[src/rtl/nor_seq_pkg.sv]
// Shared definitions for the NOR-based logic sequencer: opcodes, pass counts,
// operand/destination encodings and the per-pass microcode table.
package nor_seq_pkg;

  localparam int W = 32;

  localparam logic [2:0] OP_NOR  = 3'd0;
  localparam logic [2:0] OP_NOTA = 3'd1;
  localparam logic [2:0] OP_OR   = 3'd2;
  localparam logic [2:0] OP_AND  = 3'd3;
  localparam logic [2:0] OP_NAND = 3'd4;
  localparam logic [2:0] OP_XOR  = 3'd5;
  localparam logic [2:0] OP_XNOR = 3'd6;
  localparam logic [2:0] OP_BUFA = 3'd7;

  typedef enum logic [1:0] {SEL_A, SEL_B, SEL_T1, SEL_T2} sel_e;
  typedef enum logic [1:0] {DST_T1, DST_T2, DST_R} dst_e;
  typedef enum logic {ST_IDLE, ST_RUN} state_e;

  typedef struct packed {
    sel_e x0;
    sel_e x1;
    dst_e dest;
    logic last;
  } ucode_t;

  function automatic logic [2:0] pass_count(logic [2:0] op);
    logic [2:0] n;
    case (op)
      OP_NOR:  n = 3'd1;
      OP_NOTA: n = 3'd1;
      OP_OR:   n = 3'd2;
      OP_AND:  n = 3'd3;
      OP_NAND: n = 3'd4;
      OP_XOR:  n = 3'd5;
      OP_XNOR: n = 3'd6;
      default: n = 3'd2;
    endcase
    return n;
  endfunction

  function automatic ucode_t mk(sel_e x0, sel_e x1, dst_e dest);
    ucode_t u;
    u.x0   = x0;
    u.x1   = x1;
    u.dest = dest;
    u.last = 1'b0;
    return u;
  endfunction

  // Operand/destination for pass 'step' of 'op'; 'last' marks the result pass.
  function automatic ucode_t pass_ucode(logic [2:0] op, logic [2:0] step);
    ucode_t u;
    u = mk(SEL_A, SEL_A, DST_R);
    case (op)
      OP_NOR:  u = mk(SEL_A, SEL_B, DST_R);
      OP_NOTA: u = mk(SEL_A, SEL_A, DST_R);
      OP_OR:
        case (step)
          3'd0:    u = mk(SEL_A, SEL_B, DST_T1);
          default: u = mk(SEL_T1, SEL_T1, DST_R);
        endcase
      OP_AND, OP_NAND:
        case (step)
          3'd0:    u = mk(SEL_A, SEL_A, DST_T1);
          3'd1:    u = mk(SEL_B, SEL_B, DST_T2);
          3'd2:    u = mk(SEL_T1, SEL_T2, (op == OP_AND) ? DST_R : DST_T1);
          default: u = mk(SEL_T1, SEL_T1, DST_R);
        endcase
      OP_XOR, OP_XNOR:
        case (step)
          3'd0:    u = mk(SEL_A, SEL_A, DST_T1);
          3'd1:    u = mk(SEL_B, SEL_B, DST_T2);
          3'd2:    u = mk(SEL_T1, SEL_T2, DST_T1);
          3'd3:    u = mk(SEL_A, SEL_B, DST_T2);
          3'd4:    u = mk(SEL_T1, SEL_T2, (op == OP_XOR) ? DST_R : DST_T1);
          default: u = mk(SEL_T1, SEL_T1, DST_R);
        endcase
      default:
        case (step)
          3'd0:    u = mk(SEL_A, SEL_A, DST_T1);
          default: u = mk(SEL_T1, SEL_T1, DST_R);
        endcase
    endcase
    u.last = (step == pass_count(op) - 3'd1);
    return u;
  endfunction

endpackage

[src/rtl/nor_32.sv]
// 32-bit bitwise NOR gate array shared by every pass of the sequencer.
module nor_32 (
  output logic [31:0] res,
  input  logic [31:0] a,
  input  logic [31:0] b
);
  assign res = ~(a | b);
endmodule

[src/rtl/nor_logic_seq.sv]
// Multi-cycle logic-function unit: eight bitwise ops built from one NOR pass
// per clock. Optional abort input enabled by NOR_SEQ_ABORT_EN.
module nor_logic_seq
  import nor_seq_pkg::*;
(
  input  logic         clk,
  input  logic         rst_n,
  input  logic         start,
  input  logic [2:0]   op,
  input  logic [W-1:0] a,
  input  logic [W-1:0] b,
`ifdef NOR_SEQ_ABORT_EN
  input  logic         abort,
`endif
  output logic         busy,
  output logic         done,
  output logic [W-1:0] result
);

  // Handshake: start is taken on a rising edge only while busy=0; done is a
  // single-cycle pulse in an idle cycle, so a new start may share that cycle.

  state_e       state_q, state_d;
  logic [W-1:0] ra_q, ra_d, rb_q, rb_d;
  logic [W-1:0] t1_q, t1_d, t2_q, t2_d;
  logic [W-1:0] result_q, result_d;
  logic [2:0]   step_q, step_d;
  logic [2:0]   rop_q, rop_d;
  logic         done_q, done_d;

  ucode_t       uc;
  logic [W-1:0] x0, x1, y;
  logic         abort_hit;

`ifdef NOR_SEQ_ABORT_EN
  assign abort_hit = abort;
`else
  assign abort_hit = 1'b0;
`endif

  assign uc = pass_ucode(rop_q, step_q);

  always_comb begin
    x0 = ra_q;
    x1 = ra_q;
    case (uc.x0)
      SEL_A:   x0 = ra_q;
      SEL_B:   x0 = rb_q;
      SEL_T1:  x0 = t1_q;
      default: x0 = t2_q;
    endcase
    case (uc.x1)
      SEL_A:   x1 = ra_q;
      SEL_B:   x1 = rb_q;
      SEL_T1:  x1 = t1_q;
      default: x1 = t2_q;
    endcase
  end

  nor_32 u_nor (
    .res (y),
    .a   (x0),
    .b   (x1)
  );

  always_comb begin
    state_d  = state_q;
    ra_d     = ra_q;
    rb_d     = rb_q;
    t1_d     = t1_q;
    t2_d     = t2_q;
    result_d = result_q;
    step_d   = step_q;
    rop_d    = rop_q;
    done_d   = 1'b0;
    case (state_q)
      ST_IDLE: begin
        if (start) begin
          ra_d    = a;
          rb_d    = b;
          rop_d   = op;
          step_d  = 3'd0;
          state_d = ST_RUN;
        end
      end
      default: begin
        // Abort beats the final pass: nothing is written, no done.
        if (abort_hit) begin
          state_d = ST_IDLE;
        end else begin
          case (uc.dest)
            DST_T1:  t1_d     = y;
            DST_T2:  t2_d     = y;
            default: result_d = y;
          endcase
          if (uc.last) begin
            state_d = ST_IDLE;
            done_d  = 1'b1;
          end else begin
            step_d = step_q + 3'd1;
          end
        end
      end
    endcase
  end

  always_ff @(posedge clk or negedge rst_n) begin
    if (!rst_n) begin
      state_q  <= ST_IDLE;
      ra_q     <= '0;
      rb_q     <= '0;
      t1_q     <= '0;
      t2_q     <= '0;
      result_q <= '0;
      step_q   <= '0;
      rop_q    <= '0;
      done_q   <= 1'b0;
    end else begin
      state_q  <= state_d;
      ra_q     <= ra_d;
      rb_q     <= rb_d;
      t1_q     <= t1_d;
      t2_q     <= t2_d;
      result_q <= result_d;
      step_q   <= step_d;
      rop_q    <= rop_d;
      done_q   <= done_d;
    end
  end

  assign busy   = (state_q == ST_RUN);
  assign done   = done_q;
  assign result = result_q;

endmodule

[config.mk]
export PLATFORM = asap7
export DESIGN_NAME = nor_logic_seq
export DESIGN_NICKNAME = d
export VERILOG_FILES = /design/src/rtl/nor_seq_pkg.sv /design/src/rtl/nor_32.sv /design/src/rtl/nor_logic_seq.sv
export SDC_FILE = /design/constraint.sdc
export NUM_CORES = 1
export LEC_CHECK = 0
export ABC_AREA = 1
export BUFFER_PORTS_ARGS = -buffer_cell BUFx4_ASAP7_75t_R
export CORE_MARGIN = 2.5
export CORE_UTILIZATION = 47
export CORNER = TC
export CTS_BUF_LIST = BUFx8_ASAP7_75t_R
export DETAILED_ROUTE_END_ITERATION = 12
export PLACE_DENSITY = 0.67
export SLEW_MARGIN = 15
export SYNTH_ARGS = -nofsm -noshare
export SYNTH_HDL_FRONTEND = slang
export SYNTH_SLANG_ARGS = --single-unit
[constraint.sdc]
# times in ps, capacitances in fF
create_clock -name clk -period 678 [get_ports clk]
set_input_delay 67.8 -clock clk [delete_from_list [all_inputs] [get_ports clk]]
set_output_delay 67.8 -clock clk [all_outputs]
set_load 1 [all_outputs]
**Word level (Yosys, flattened, before mapping)**

Cells that the tools add are included.

- Register bits: 168
- Input port bits: 70
- Output and inout port bits: 34
- Logic and storage cells: 65

- Add/subtract/negate cells: 2
- Equality and inequality tests: 17
- Muxes and demuxes: 18
- Bitwise gates (word level): 4
- Reductions and logical operators: 15

Operators with widths:

| kind | number |
|---|---|
| $pmux W32 S3 | 2 |
| $pmux W7 S5 | 2 |
| $not A32 Y32 | 1 |
| $or A32 B32 Y32 | 1 |
| $pmux W7 S3 | 1 |
| $pmux W3 S5 | 1 |
| $mux W7 | 2 |
| $eq A3 B2 Y1 const B | 4 |
| $eq A3 B3 Y1 const B | 4 |
| $reduce_and A2 Y1 | 5 |
| $mux W3 | 3 |
| $reduce_or A2 Y1 | 4 |
| $eq A2 B1 Y1 const B | 3 |
| $eq A3 B1 Y1 const B | 2 |
| $logic_not A2 Y1 | 3 |
| $logic_not A3 Y1 | 2 |
| $mux W1 | 5 |
| $eq A2 B2 Y1 const B | 2 |
| $mux W2 | 2 |
| $add A3 B1 Y3 const B | 1 |
| $eq A3 B3 Y1 | 1 |
| $sub A3 B1 Y3 const B | 1 |
| $ne A2 B2 Y1 const B | 1 |
| $not A1 Y1 | 2 |
| $reduce_bool A2 Y1 | 1 |

**Depth between registers and ports, before layout**

Gate-level depths: netlist of the first run.

- Depth in word-level cells: 8
- Depth in mapped cells: 13
- Gate-level depth less buffers: 10

**Modules after synthesis**

A second synthesis of the first run with hierarchy kept.

- Cell total of the unflattened synthesis: 1150
- Area, all modules: 165.046 um2

By module, submodules not included:

| module | times used | cells an instance | area an instance (um2) | seq. area each (um2) |
|---|---|---|---|---|
| nor_logic_seq | 1 | 1118 | 160.380 | 63.685 |
| nor_32 | 1 | 32 | 4.666 | 0.000 |

**Least setup slack after synthesis of the first run**

OpenSTA, ideal clock, no wires.

- Path type: reg2reg
- From: register step_q[0]
- To: register t2_q[22]
- Library setup time: 25.5 ps
- Data arrival time: 285.9 ps
- Required time: 652.5 ps
- Slack: 366.7 ps
- Stages on the path, launching flop included: 13
- Path buffers: 3
- Clock period less this slack: 311.3 ps
- Path through: DFFASRHQNx1 > BUFx4f > NAND2x2 > OAI21x1 > NAND2x1 > OAI21x1 > NOR2x2 > NOR2x2 > BUFx6f > BUFx12f > AOI21x1 > NAND3x1 > AOI21x1

- Longest elaborated chain between the ends: 7
- Elaborated cells on any way between the ends: 22
- Classes of those cells: eq/ne (9); mux (7); bitwise (2); reduce/logical (4)

RTL lines:

| item | line | text |
|---|---|---|
| start, declared | nor_logic_seq.sv:27 | `logic [2:0] step_q, step_d;` |
| start signal, assigned | nor_logic_seq.sv:125 | `step_q <= step_d;` |
| $eq A3 B3 Y1 (tied with other cells) | nor_seq_pkg.sv:71 | `case (step)` |
| $pmux W7 S5 (tied with other cells) | nor_seq_pkg.sv:71 |  |
| $pmux W7 S5 (*) | nor_seq_pkg.sv:55 | `case (op)` |
| $eq A2 B2 Y1 (tied with other cells) | nor_logic_seq.sv:46 | `case (uc.x0)` |
| $pmux W32 S3 (on tied branches) | nor_logic_seq.sv:46, nor_logic_seq.sv:52 |  |
| $or A32 B32 Y32 | nor_32.sv:7 | `assign res = ~(a \| b);` |
| $not A32 Y32 | nor_32.sv:7 |  |
| end signal, assigned | nor_logic_seq.sv:123 | `t2_q <= t2_d;` |
| end, declared | nor_logic_seq.sv:25 | `logic [W-1:0] t1_q, t1_d, t2_q, t2_d;` |

Mark *: on every way between the ends. The rest lies on a longest branch, timed or not.
A chain may end at the register's enable or synchronous reset.

**Worst setup path in the final report of the first run**

- From: register rop_q[1]
- To: register t1_q[1]

- Longest elaborated chain between the ends: 7
- Elaborated cells on any way between the ends: 26
- Classes of those cells: eq/ne (10); mux (7); bitwise (2); reduce/logical (7)

RTL lines:

| item | line | text |
|---|---|---|
| start, declared | nor_logic_seq.sv:28 | `logic [2:0] rop_q, rop_d;` |
| start signal, assigned | nor_logic_seq.sv:126 | `rop_q <= rop_d;` |
| $eq A3 B3 Y1 (tied with other cells) | nor_seq_pkg.sv:55, nor_seq_pkg.sv:76 |  |
| $reduce_or A2 Y1 | nor_seq_pkg.sv:55 |  |
| $pmux W7 S5 (*) | nor_seq_pkg.sv:55 |  |
| $eq A2 B2 Y1 (tied with other cells) | nor_logic_seq.sv:46 |  |
| $pmux W32 S3 (on tied branches) | nor_logic_seq.sv:46, nor_logic_seq.sv:52 |  |
| $or A32 B32 Y32 | nor_32.sv:7 |  |
| $not A32 Y32 | nor_32.sv:7 |  |
| end signal, assigned | nor_logic_seq.sv:122 | `t1_q <= t1_d;` |
| end, declared | nor_logic_seq.sv:25 |  |

Marked as above.

==> key figures, run 1 <==
Setup path
  • Category of the worst setup path capture point: register
  • Data arrival time of the critical path: 531 ps
  • Sort of element at the start of the critical path: register
  • Setup Crit Path Kind: register to register
  • Cell type of the slowest stage on the worst timing path: DFFASRHQNx1
  • Data required, critical path: 719 ps
  • Dominant delay contributor by cell family on the critical path: simple AND/OR/NAND/NOR gates
  • Maximum fanout along the worst path: 51
  • Max stage delay on crit path: 95 ps
  • Bufs and invs on worst path: 2
  • Cell Chain, Critical Path: NOR2x2 > INVx2 > NAND2x2 > NOR2x1 > NOR3x2 > BUFx6f > NOR2x1 > AOI21x1 > NAND3x1 > AOI21x1

Clock tree
  • Latest clock arrival within the worst-skew pair: 65 ps
  • H-tree depth: 4
  • Setup fix buffers added after clock tree synthesis: 0
  • Root buf cell: BUFx8
  • Clock transition time at the flip-flop clock pins of the worst setup and hold paths: 19 ps
  • TritonCTS Sinks: 168
  • TritonCTS clock tree: done
  • Num CTS Buffers: 17
  • # hold bufs at CTS: 0
  • Resize count post-CTS: 0
  • Longest Clk Path Bufs: 2

Synth
  • Number of instances in the synthesized netlist: 953
  • Avg Inst Size Synth: 0.147 um2
  • Number of warnings issued by yosys: 1
  • Post-synth ARST share: 1.00
  • Fraction of the yosys area taken by sequential cells: 0.455
  • Ranking of synthesized cells by area: DFFASRHQNx1 46%, AOI21x1 16%, NAND3x1 11%
  • List of most frequent post-synthesis cells: 193 x AOI21x1, 168 x DFFASRHQNx1, 167 x INVx1
  • Number of synthesized register bits: 168
  • Number of distinct library cells after synthesis: 25
  • Post-Synthesis Cell Area: approximately 140 um2
  • Dominant register cell in the synthesized netlist: DFFASRHQNx1
  • Top-count cell post-synth: AOI21x1
  • Yosys top cell area share: 0.455
  • Cell taking the most area after synthesis: DFFASRHQNx1

Placement
  • Final HPWL DP: roughly 2.0 mm
  • Number of placed instances with taps included: about 1300
  • Number of port buffers: 103
  • Final weighted congestion of routability-driven global placement: around 0.54

Floorplanning
  • Initial Util: 0.479
  • Horizontal die dimension: 22.3 um
  • Number of top-level pins: 104
  • Core footprint: ~300 um2
  • Placement row count: 63
  • Die area: 495 um2
  • Die Y: roughly 22 um

Drt
  • Post-DR wirelength/cell: 2.13 um
  • Post-route DRC: 0
  • First-pass iteration count of the detailed router: 4
  • Via total after detailed routing: between 8000 and 9000
  • Top Metal Used: M5
  • WL M4: 339 um
  • Number of nets still failing antenna checks after routing: 0
  • Wire length on M2: 1.16 mm
  • Starting DRT DRC Count: 192
  • Total Wirelength: between 2 and 3 mm
  • Drt via density: between 6 and 7
  • Detailed-routed wire length on M3: about 1.3 mm

Global routing
  • Via count of the first global-routing pass: 7867
  • All-Layer GR Usage: 0.0691
  • Wire length of the first global-routing pass: 4.43 mm
  • Pin count of the biggest net entering global routing: between 80 and 90
  • Total grt overflow: 0

Job
  • Number of max-capacitance violations reported: 0

STA
  • Clock tree skew after final layout: 5.51 ps
  • Period minus WS final: 490 ps
  • Final setup violating endpoints: 0
  • Number of hold-slack violations in the final timing report: 0
  • Achievable frequency: between 2 and 2.5 GHz
  • Final total negative setup slack: 0 ps
  • Worst-Margin Slew: 247 ps
  • Final critical-path share of the clock period: 0.723
  • Unrepaired setup endpoints after global routing: no
  • Max-slew violation count: 0
  • Worst-case headroom to the max-slew limit: 0.227

Worst hold path
  • Min-delay worst type: input pin to async pin

Status
  • Outcome: completed

Layout
  • Area of combinational cells with multiple inputs: 61.9 um2
  • Share of layout cells above drive strength 1: 0.153
  • Non-filler cells in the finished layout: 1324
  • Layout Nets: around 1300
  • Number of antenna repair diodes: 0
  • Register area: around 64 um2
  • Synth-to-layout area growth: 14.7%
  • # fillers: 1590
placed cells by master (no fill, tap or decap), drive strengths merged:
master / n
AND2: 10
AND3: 1
AND4: 1
AO21: 69
AOI21: 193
BUF: 133
DFFASRHQN: 168
INV: 187
MAJ: 1
NAND2: 12
NAND3: 98
NOR2: 135
NOR3: 2
OA21: 1
OAI21: 12
OR3: 1
TIEHI: 168
XOR2: 6
state kept, by name, indices dropped and copies added, names as in the netlist:
name	count
ra_q	32
rb_q	32
result	32
t1_q	32
t2_q	32
rop_q	3
step_q	3
busy	1
done	1
stage by stage:
stage               utilization  area [um2]  worst slack [ps]  hold slack, ps
floorplan                     -         147               367            46.6
detailed placement        0.534         156               207            67.7
global route              0.549         160               171            16.5
CTS                       0.549         160               203            23.4
finish                    0.549         160               188            10.7
global placement          0.534         156               215            67.0
worst paths after layout:
path	from	to	slack, ps	cells after the start
max	rop_q[1]	t1_q[1]	188	10
max reg2reg	rop_q[1]	t1_q[1]	188	10
min reg2reg	result[19]	result[19]	66	3
min in group clk	a[29]	ra_q[29]	28	2
min	rst_n	t2_q[5]	11	1
max in group asynchronous	rst_n	rb_q[26]	483	2
logic make-up after synthesis:
family / share of synthesized area
buffers and inverters: 0.102
other: 0.000313
and+or+nand+nor: 0.220
AOI/OAI and AO/OA: 0.215
adders and majority gates: 0.000938
xor gates and xnor gates: 0.00688
DFF: 0.455
routing by layer:
metal  GRT usage  vias to the layer above
M3         0.123                      463
M6             0                        0
M7             0                        -
M1             -                     3301
M4        0.0315                       72
M2         0.169                     4942
M5        0.0155                        0
area by class of cell:
type,count,area share
sequential,168,0.397
multi-input combinational,542,0.386
timing repair buffer,115,0.0732
inverter,173,0.0478
tie,168,0.0458
tap,126,0.0229
clock buffer,18,0.0196
clock inverter,14,0.00763
Power of run 1 is not shown: default switching activity piles up to over one toggle a cycle in this logic, so the estimate is an artifact.
==> inputs of run 2 (changes only) <==
- clock period: 678 -> 490 ps (I/O delays scaled with it)
==> run 2 against run 1 <==
Setup slack worse by 100 ps. Non-clock buffer count rose by 11. First-iteration DRC count shrank 1.6%. Global-route usage hardly changed. Register-to-register slack worse by 100 ps. Count of clock-buffer cells in the layout increased by 1. Sequential share of layout area fell by 0.32 points. Critical path type unchanged. Largest cell class unchanged.
==> key figures, run 2 (synthesis results as in run 1) <==
STA
  • Final setup violating endpoints: 0 (unchanged)
  • Unrepaired setup endpoints after global routing: no (unchanged)
  • Final critical-path share of the clock period: 0.823 (was 0.723)
  • Final total negative setup slack: 0 ps (unchanged)
  • Achievable frequency: 2.48 GHz (was 2.04 GHz)
  • Number of hold-slack violations in the final timing report: 0 (unchanged)
  • Max-slew violation count: 0 (unchanged)
  • Worst-case headroom to the max-slew limit: 0.443 (was 0.227)
  • Period minus WS final: 403 ps (was 490 ps)
  • Worst hold-check slack: 8.47 ps (was 10.7 ps)
  • Clock tree skew after final layout: 6.12 ps (was 5.51 ps)
  • Worst-Margin Slew: 178 ps (was 247 ps)

Layout
  • Commonest non-fill, non-tap cell in the layout: AOI21x1 (unchanged)
  • Synth-to-layout area growth: 15.6% (was 14.7%)
  • Number of antenna repair diodes: 0 (unchanged)
  • Share of layout cells above drive strength 1: 0.157 (was 0.153)
  • Post-route design area: 162 um2 (was 160 um2)
  • Layout Nets: 1266 (was 1255)
  • Highest-count cells in the layout ignoring fill and taps: 193 x AOI21x1, 168 x INVx1, 168 x DFFASRHQNx1, 168 x TIEHIx1, 130 x NOR2x1 (was 193 x AOI21x1, 168 x DFFASRHQNx1, 168 x TIEHIx1)
  • Finished Core Util: 0.554 (was 0.549)

Clock tree
  • Clock transition time at the flip-flop clock pins of the worst setup and hold paths: 17 ps (was 19 ps)
  • Longest Clk Path Bufs: 2 (unchanged)
  • H-tree depth: 4 (unchanged)
  • Root buf cell: BUFx8 (unchanged)
  • Num CTS Buffers: 17 (unchanged)
  • Setup fix buffers added after clock tree synthesis: 0 (unchanged)
  • TritonCTS Sinks: 168 (unchanged)
  • TritonCTS clock tree: done (unchanged)
  • Latest clock arrival within the worst-skew pair: 66 ps (was 65 ps)

Setup path
  • Data arrival time of the critical path: 447 ps (was 531 ps)
  • Sort of element at the start of the critical path: register (unchanged)
  • Maximum fanout along the worst path: 70 (was 51)
  • Data required, critical path: 534 ps (was 719 ps)
  • Category of the worst setup path capture point: register (unchanged)
  • Setup Crit Path Kind: register to register (unchanged)

Floorplanning
  • Initial Util: 0.479 (unchanged)
  • Horizontal die dimension: 22.3 um (unchanged)
  • Die area: 495 um2 (unchanged)
  • Die Y: 22.3 um (unchanged)
  • Number of top-level pins: 104 (unchanged)
  • Core footprint: 292 um2 (unchanged)
  • Placement row count: 63 (unchanged)

Drt
  • Post-DR wirelength/cell: 2.13 um (about the same)
  • Wire length on M2: 1.17 mm (was 1.16 mm)
  • Post-route DRC: 0 (unchanged)
  • Via total after detailed routing: 8743 (was 8778)
  • WL M4: 334 um (was 339 um)
  • Number of nets still failing antenna checks after routing: 0 (unchanged)
  • Drt via density: 6.56 (was 6.63)
  • Total Wirelength: 2.84 mm (was 2.82 mm)
  • Starting DRT DRC Count: 189 (was 192)
  • First-pass iteration count of the detailed router: 3 (was 4)
  • Detailed-routed wire length on M3: 1.24 mm (was 1.25 mm)

Job
  • Number of max-capacitance violations reported: 0 (unchanged)

Global routing
  • Via count of the first global-routing pass: 7866 (was 7867)
  • Total grt overflow: 0 (unchanged)
  • Wire length of the first global-routing pass: 4.40 mm (was 4.43 mm)
  • Pin count of the biggest net entering global routing: 97 (was 87)
  • All-Layer GR Usage: 0.0688 (was 0.0691)

Placement
  • Final HPWL DP: 2.02 mm (was 1.97 mm)
  • Number of port buffers: 103 (unchanged)
  • Final weighted congestion of routability-driven global placement: 0.542 (was 0.537)
  • Cell Area, Placed: 157 um2 (was 156 um2)

Status
  • Outcome: completed (unchanged)

Worst hold path
  • Min-delay worst type: input pin to async pin (unchanged)
[run 2: stage by stage]
step | std cells | setup slack (ps)
3_5_place_dp | 1301 | 89.0
4_1_cts | 1330 | 88.6
2_1_floorplan | 1120 | 179
3_3_place_gp | 1301 | 93.7
5_1_grt | 1332 | 72.3
6_report | 1332 | 86.9
[run 2: path summary, 6_finish.rpt]
kind | from | endpoint | slack (ps) | cells after the start
setup reg to reg | step_q[0] | t1_q[28] | 87 | 9
max in group asynchronous | rst_n | rb_q[22] | 370 | 3
hold / removal | rst_n | result[9] | 8 | 2
hold reg to reg | result[16] | result[16] | 66 | 3
min in group clk | a[30] | ra_q[30] | 9 | 2
setup / recovery | step_q[0] | t1_q[28] | 87 | 9
[run 2: timing repair]
| item | 4_1_cts | 5_1_grt |
|---|---|---|
| hold endpoints to repair | 0 | 38 |
| gates resized for setup | 0 | 0 |
| hold buffers | 0 | 1 |
[run 2: cell type report]
class	count	area (um2)
clock inverter	10	0.700
multi-input combinational	542	61.9
fill	1564	130
sequential	168	63.7
inverter	173	7.67
clock buffer	19	3.32
tap	126	3.67
tie	168	7.35
timing repair buffer	126	13.4
[run 2: critical path, cell delays in order (launching register included)]
cell and delay (ps):
DFFASRHQNx1 94, INVx1 39, OA21x2 32, NOR2x1 18, NOR3x2 22, BUFx10 54
NOR2x1 29, AOI21x1 22, NAND3x1 26, AOI21x1 17
[run 2: per-layer routing]
metal / up-vias / share of wire / GRT usage
M7: - / 0 / 0
M6: 0 / 0 / 0
M5: 2 / 0.031 / 0.0192
M4: 63 / 0.12 / 0.0337
M3: 436 / 0.44 / 0.121
M2: 4922 / 0.41 / 0.166
M1: 3320 / - / -
Power of run 2 is left out for the same reason.
==> inputs of run 3 (changes only) <==
- ABC_AREA: 1 -> 0
- PLACE_DENSITY: 0.67 -> 0.7
- clock period: 490 -> 340 ps (I/O delays scaled with it)
==> run 3 against run 2 <==
The flow now finishes with violations (setup timing). Flip-flop and latch count stayed put. Count of clock-buffer cells in the layout down 1. Synthesized cell count fell by 8.2%.
==> key figures, run 3 <==
Status
  • Outcome: finished, violations left (was completed)
  • Violated checks: setup timing

Drt
  • Number of nets still failing antenna checks after routing: 0 (unchanged)
  • Post-route DRC: 0 (unchanged)
  • Starting DRT DRC Count: 303 (was 189)
  • Post-DR wirelength/cell: 2.25 um (was 2.13 um)
  • First-pass iteration count of the detailed router: 4 (was 3)
  • Drt via density: 6.86 (was 6.56)
  • Via total after detailed routing: 9028 (was 8743)
  • Total Wirelength: 2.96 mm (was 2.84 mm)

Synth
  • List of most frequent post-synthesis cells: 168 x DFFASRHQNx1, 133 x AO21x1, 126 x INVx1 (was 193 x AOI21x1, 168 x DFFASRHQNx1, 167 x INVx1)
  • Number of distinct library cells after synthesis: 34 (was 25)
  • Number of instances in the synthesized netlist: 875 (was 953)
  • Cell taking the most area after synthesis: DFFASRHQNx1 (unchanged)
  • Post-synth ARST share: 1.00 (unchanged)
  • Yosys top cell area share: 0.505 (was 0.455)
  • Ranking of synthesized cells by area: DFFASRHQNx1 50%, AO21x1 9.2%, NOR2x1 7.2% (was DFFASRHQNx1 46%, AOI21x1 16%, NAND3x1 11%)
  • Top-count cell post-synth: DFFASRHQNx1 (was AOI21x1)
  • Number of synthesized register bits: 168 (unchanged)
  • Post-Synthesis Cell Area: 126 um2 (was 140 um2)
  • Dominant register cell in the synthesized netlist: DFFASRHQNx1 (unchanged)
  • Fraction of the yosys area taken by sequential cells: 0.505 (was 0.455)
  • Avg Inst Size Synth: 0.144 um2 (was 0.147 um2)
  • Number of warnings issued by yosys: 1 (unchanged)

Power
  • Internal portion of total power: between 2 and 2.5 mW
  • Power Total: roughly 3.8 mW
  • Power per unit of standard cell area: 24600 nW/um2
  • Switching share of total power: 0.409
  • Net switching power figure: 1.56 mW
  • IR Drop Worst-Case VDD: 8.17 mV
  • Share of power burned in combinational logic: 0.573
  • Sequential Power Share: 0.315
  • Part of the total power dissipated in the clock network: 0.112
  • Leakage: ~100 nW

Clock tree
  • Num CTS Buffers: 17 (unchanged)
  • Latest clock arrival within the worst-skew pair: 66 ps (about the same)
  • H-tree depth: 4 (unchanged)
  • TritonCTS clock tree: done (unchanged)
  • Clock transition time at the flip-flop clock pins of the worst setup and hold paths: 21 ps (was 17 ps)
  • TritonCTS Sinks: 168 (unchanged)
  • Root buf cell: BUFx8 (unchanged)
  • Longest Clk Path Bufs: 2 (unchanged)

Setup path
  • Max stage delay on crit path: 74 ps (was 94 ps)
  • Category of the worst setup path capture point: register (unchanged)
  • Setup Crit Path Kind: register to register (unchanged)
  • Cell type of the slowest stage on the worst timing path: DFFASRHQNx1 (unchanged)
  • Worst Setup SP: rop_q[0] (was step_q[0])
  • Reg-to-Reg Start: rop_q[0] (was step_q[0])
  • Worst reg-to-reg setup slack: -2 ps (was 87 ps)
  • Data required, critical path: 397 ps (was 534 ps)
  • Data arrival time of the critical path: 399 ps (was 447 ps)
  • FF-to-FF End: t1_q[1] (was t1_q[28])
  • Worst Reg2Reg Path Length in Cells: 8 (was 9)
  • Sort of element at the start of the critical path: register (unchanged)
  • Maximum fanout along the worst path: 19 (was 70)
  • Cell Chain, Critical Path: BUFx3 > OR2x2 > OR5x1 > NAND3x1 > BUFx6f > AO32x1 > AOI211x1 > OA21x2 (was INVx1 > OA21x2 > NOR2x1 > NOR3x2 > BUFx10 > NOR2x1 > AOI21x1 > NAND3x1 > AOI21x1)

Global routing
  • Via count of the first global-routing pass: 8260 (was 7866)
  • All-Layer GR Usage: 0.0762 (was 0.0688)
  • Pin count of the biggest net entering global routing: 52 (was 97)
  • Wire length of the first global-routing pass: 4.50 mm (was 4.40 mm)
  • Total grt overflow: 0 (unchanged)

Floorplanning
  • Initial Util: 0.486 (was 0.479)
  • Core footprint: 260 um2 (was 292 um2)
  • Number of top-level pins: 104 (unchanged)
  • Placement row count: 59 (was 63)
  • Horizontal die dimension: 21.4 um (was 22.3 um)
  • Die area: 457 um2 (was 495 um2)
  • Die Y: 21.4 um (was 22.3 um)

STA
  • Final setup violating endpoints: 4 (was 0)
  • Worst-case headroom to the max-slew limit: 0.581 (was 0.443)
  • Period minus WS final: 342 ps (was 403 ps)
  • Worst hold-check slack: 3.34 ps (was 8.47 ps)
  • Achievable frequency: 2.92 GHz (was 2.48 GHz)
  • Max-slew violation count: 0 (unchanged)
  • Worst Slack Setup Final: -2.22 ps (was 86.9 ps)
  • Clock tree skew after final layout: 5.64 ps (was 6.12 ps)
  • Number of hold-slack violations in the final timing report: 0 (unchanged)
  • Unrepaired setup endpoints after global routing: yes (was no)
  • Worst-Margin Slew: 134 ps (was 178 ps)
  • Final critical-path share of the clock period: 1.01 (was 0.823)

Placement
  • Final HPWL DP: 1.97 mm (was 2.02 mm)
  • Number of port buffers: 103 (unchanged)
  • Final weighted congestion of routability-driven global placement: 0.552 (was 0.542)
  • Cell Area, Placed: 146 um2 (was 157 um2)

Layout
  • Synth-to-layout area growth: 23.1% (was 15.6%)
  • Layout Nets: 1255 (was 1266)
  • Highest-count cells in the layout ignoring fill and taps: 168 x DFFASRHQNx1, 168 x TIEHIx1, 133 x AO21x1 (was 193 x AOI21x1, 168 x INVx1, 168 x DFFASRHQNx1, 168 x TIEHIx1, 130 x NOR2x1)
  • Post-route design area: 155 um2 (was 162 um2)
  • Register area: 63.7 um2 (unchanged)
  • # fillers: 1407 (was 1564)
  • Area of combinational cells with multiple inputs: 51.7 um2 (was 61.9 um2)
  • Number of antenna repair diodes: 0 (unchanged)
  • Share of layout cells above drive strength 1: 0.286 (was 0.157)

Job
  • Number of max-capacitance violations reported: 0 (unchanged)

Worst hold path
  • Min-delay worst type: input pin to async pin (unchanged)
run 3: changes by cell type after synthesis, moves of 26 or more:
cell      before  now
NAND3x1       98    1
AOI21x1      193    5
NAND2x1        9   35
INVx1        167  126
OA21x2         1   59
NOR2x1       130  104
AOI211x1       0   31
AND3x1         1   43
AO32x1         0   29
AO21x1        69  133
run 3: what timing repair did:
| action | CTS | global route |
|---|---|---|
| setup buffers | 2 | 4 |
| setup endpoints to repair | 16 | 77 |
| endpoints found under the hold margin | 82 | 0 |
| gates cloned | 0 | 3 |
| hold buffers | 38 | 0 |
| resized for setup | 0 | 24 |
| pin swaps | 0 | 15 |
run 3: worst max-delay path by stage:
| stage | end | depth (start not counted) | slack (ps) |
|---|---|---|---|
| after floorplan | t1_q[17] | 9 | 14 |
| after CTS | t2_q[19] | 8 | -4 |
| after detailed placement | t2_q[19] | 8 | 4 |
| final | t1_q[1] | 8 | -2 |
| after global placement | t1_q[1] | 8 | 8 |
| after global routing | t1_q[1] | 8 | -11 |
run 3: critical path: cells and delay by family, from the launching register on:
family	cells	cell delay, ps
buffers and inverters	2	67
AO/OA/AOI/OAI	3	85
flip-flops	1	74
AND/OR/NAND/NOR	3	105
run 3: cell type report:
cell class	instances	area share
tie cells	168	0.0473
flip-flops and latches	168	0.410
clock buffers	18	0.0203
repair buffers	191	0.122
inverters	127	0.0362
multi-input cells	512	0.333
well taps	118	0.0222
clock inverters	14	0.00920
run 3: metrics by stage:
stage | setup slack (ps) | cells | utilization | setup TNS, ps
4_1_cts | -3.53 | 1309 | 0.592 | -5.91
5_1_grt | -10.8 | 1316 | 0.598 | -245
3_3_place_gp | 8.42 | 1237 | 0.563 | 0
3_5_place_dp | 3.60 | 1237 | 0.563 | 0
6_report | -2.22 | 1316 | 0.598 | -3.49
2_1_floorplan | 14.0 | 1042 | - | 0
run 3: cell families after synthesis:
kind of cell / synth area share
AOI/OAI and AO/OA: 0.245
and+or+nand+nor: 0.159
buffers and inverters: 0.0885
DFF: 0.505
xor gates and xnor gates: 0.00254
other: 0.000347
run 3: routing by layer:
metal	vias to the layer above	routed length, um	track usage
M1	3363	-	-
M2	4996	1060	0.178
M3	587	1420	0.146
M4	82	345	0.0233
M5	0	134	0.0261
M6	0	0	0
M7	-	0	0
run 3: power groups by stage:
stage / Clock, mW / Sequential [mW] / Combinational (mW)
6_report: 0.429 / 1.20 / 2.19
5_1_grt: 0.449 / 1.22 / 2.30
4_1_cts: 0.432 / 1.20 / 2.13
3_5_place_dp: 0 / 1.21 / 2.11
3_3_place_gp: 0 / 1.21 / 2.09
2_1_floorplan: 0 / 1.18 / 1.76
(Power assumes the default switching activity.)
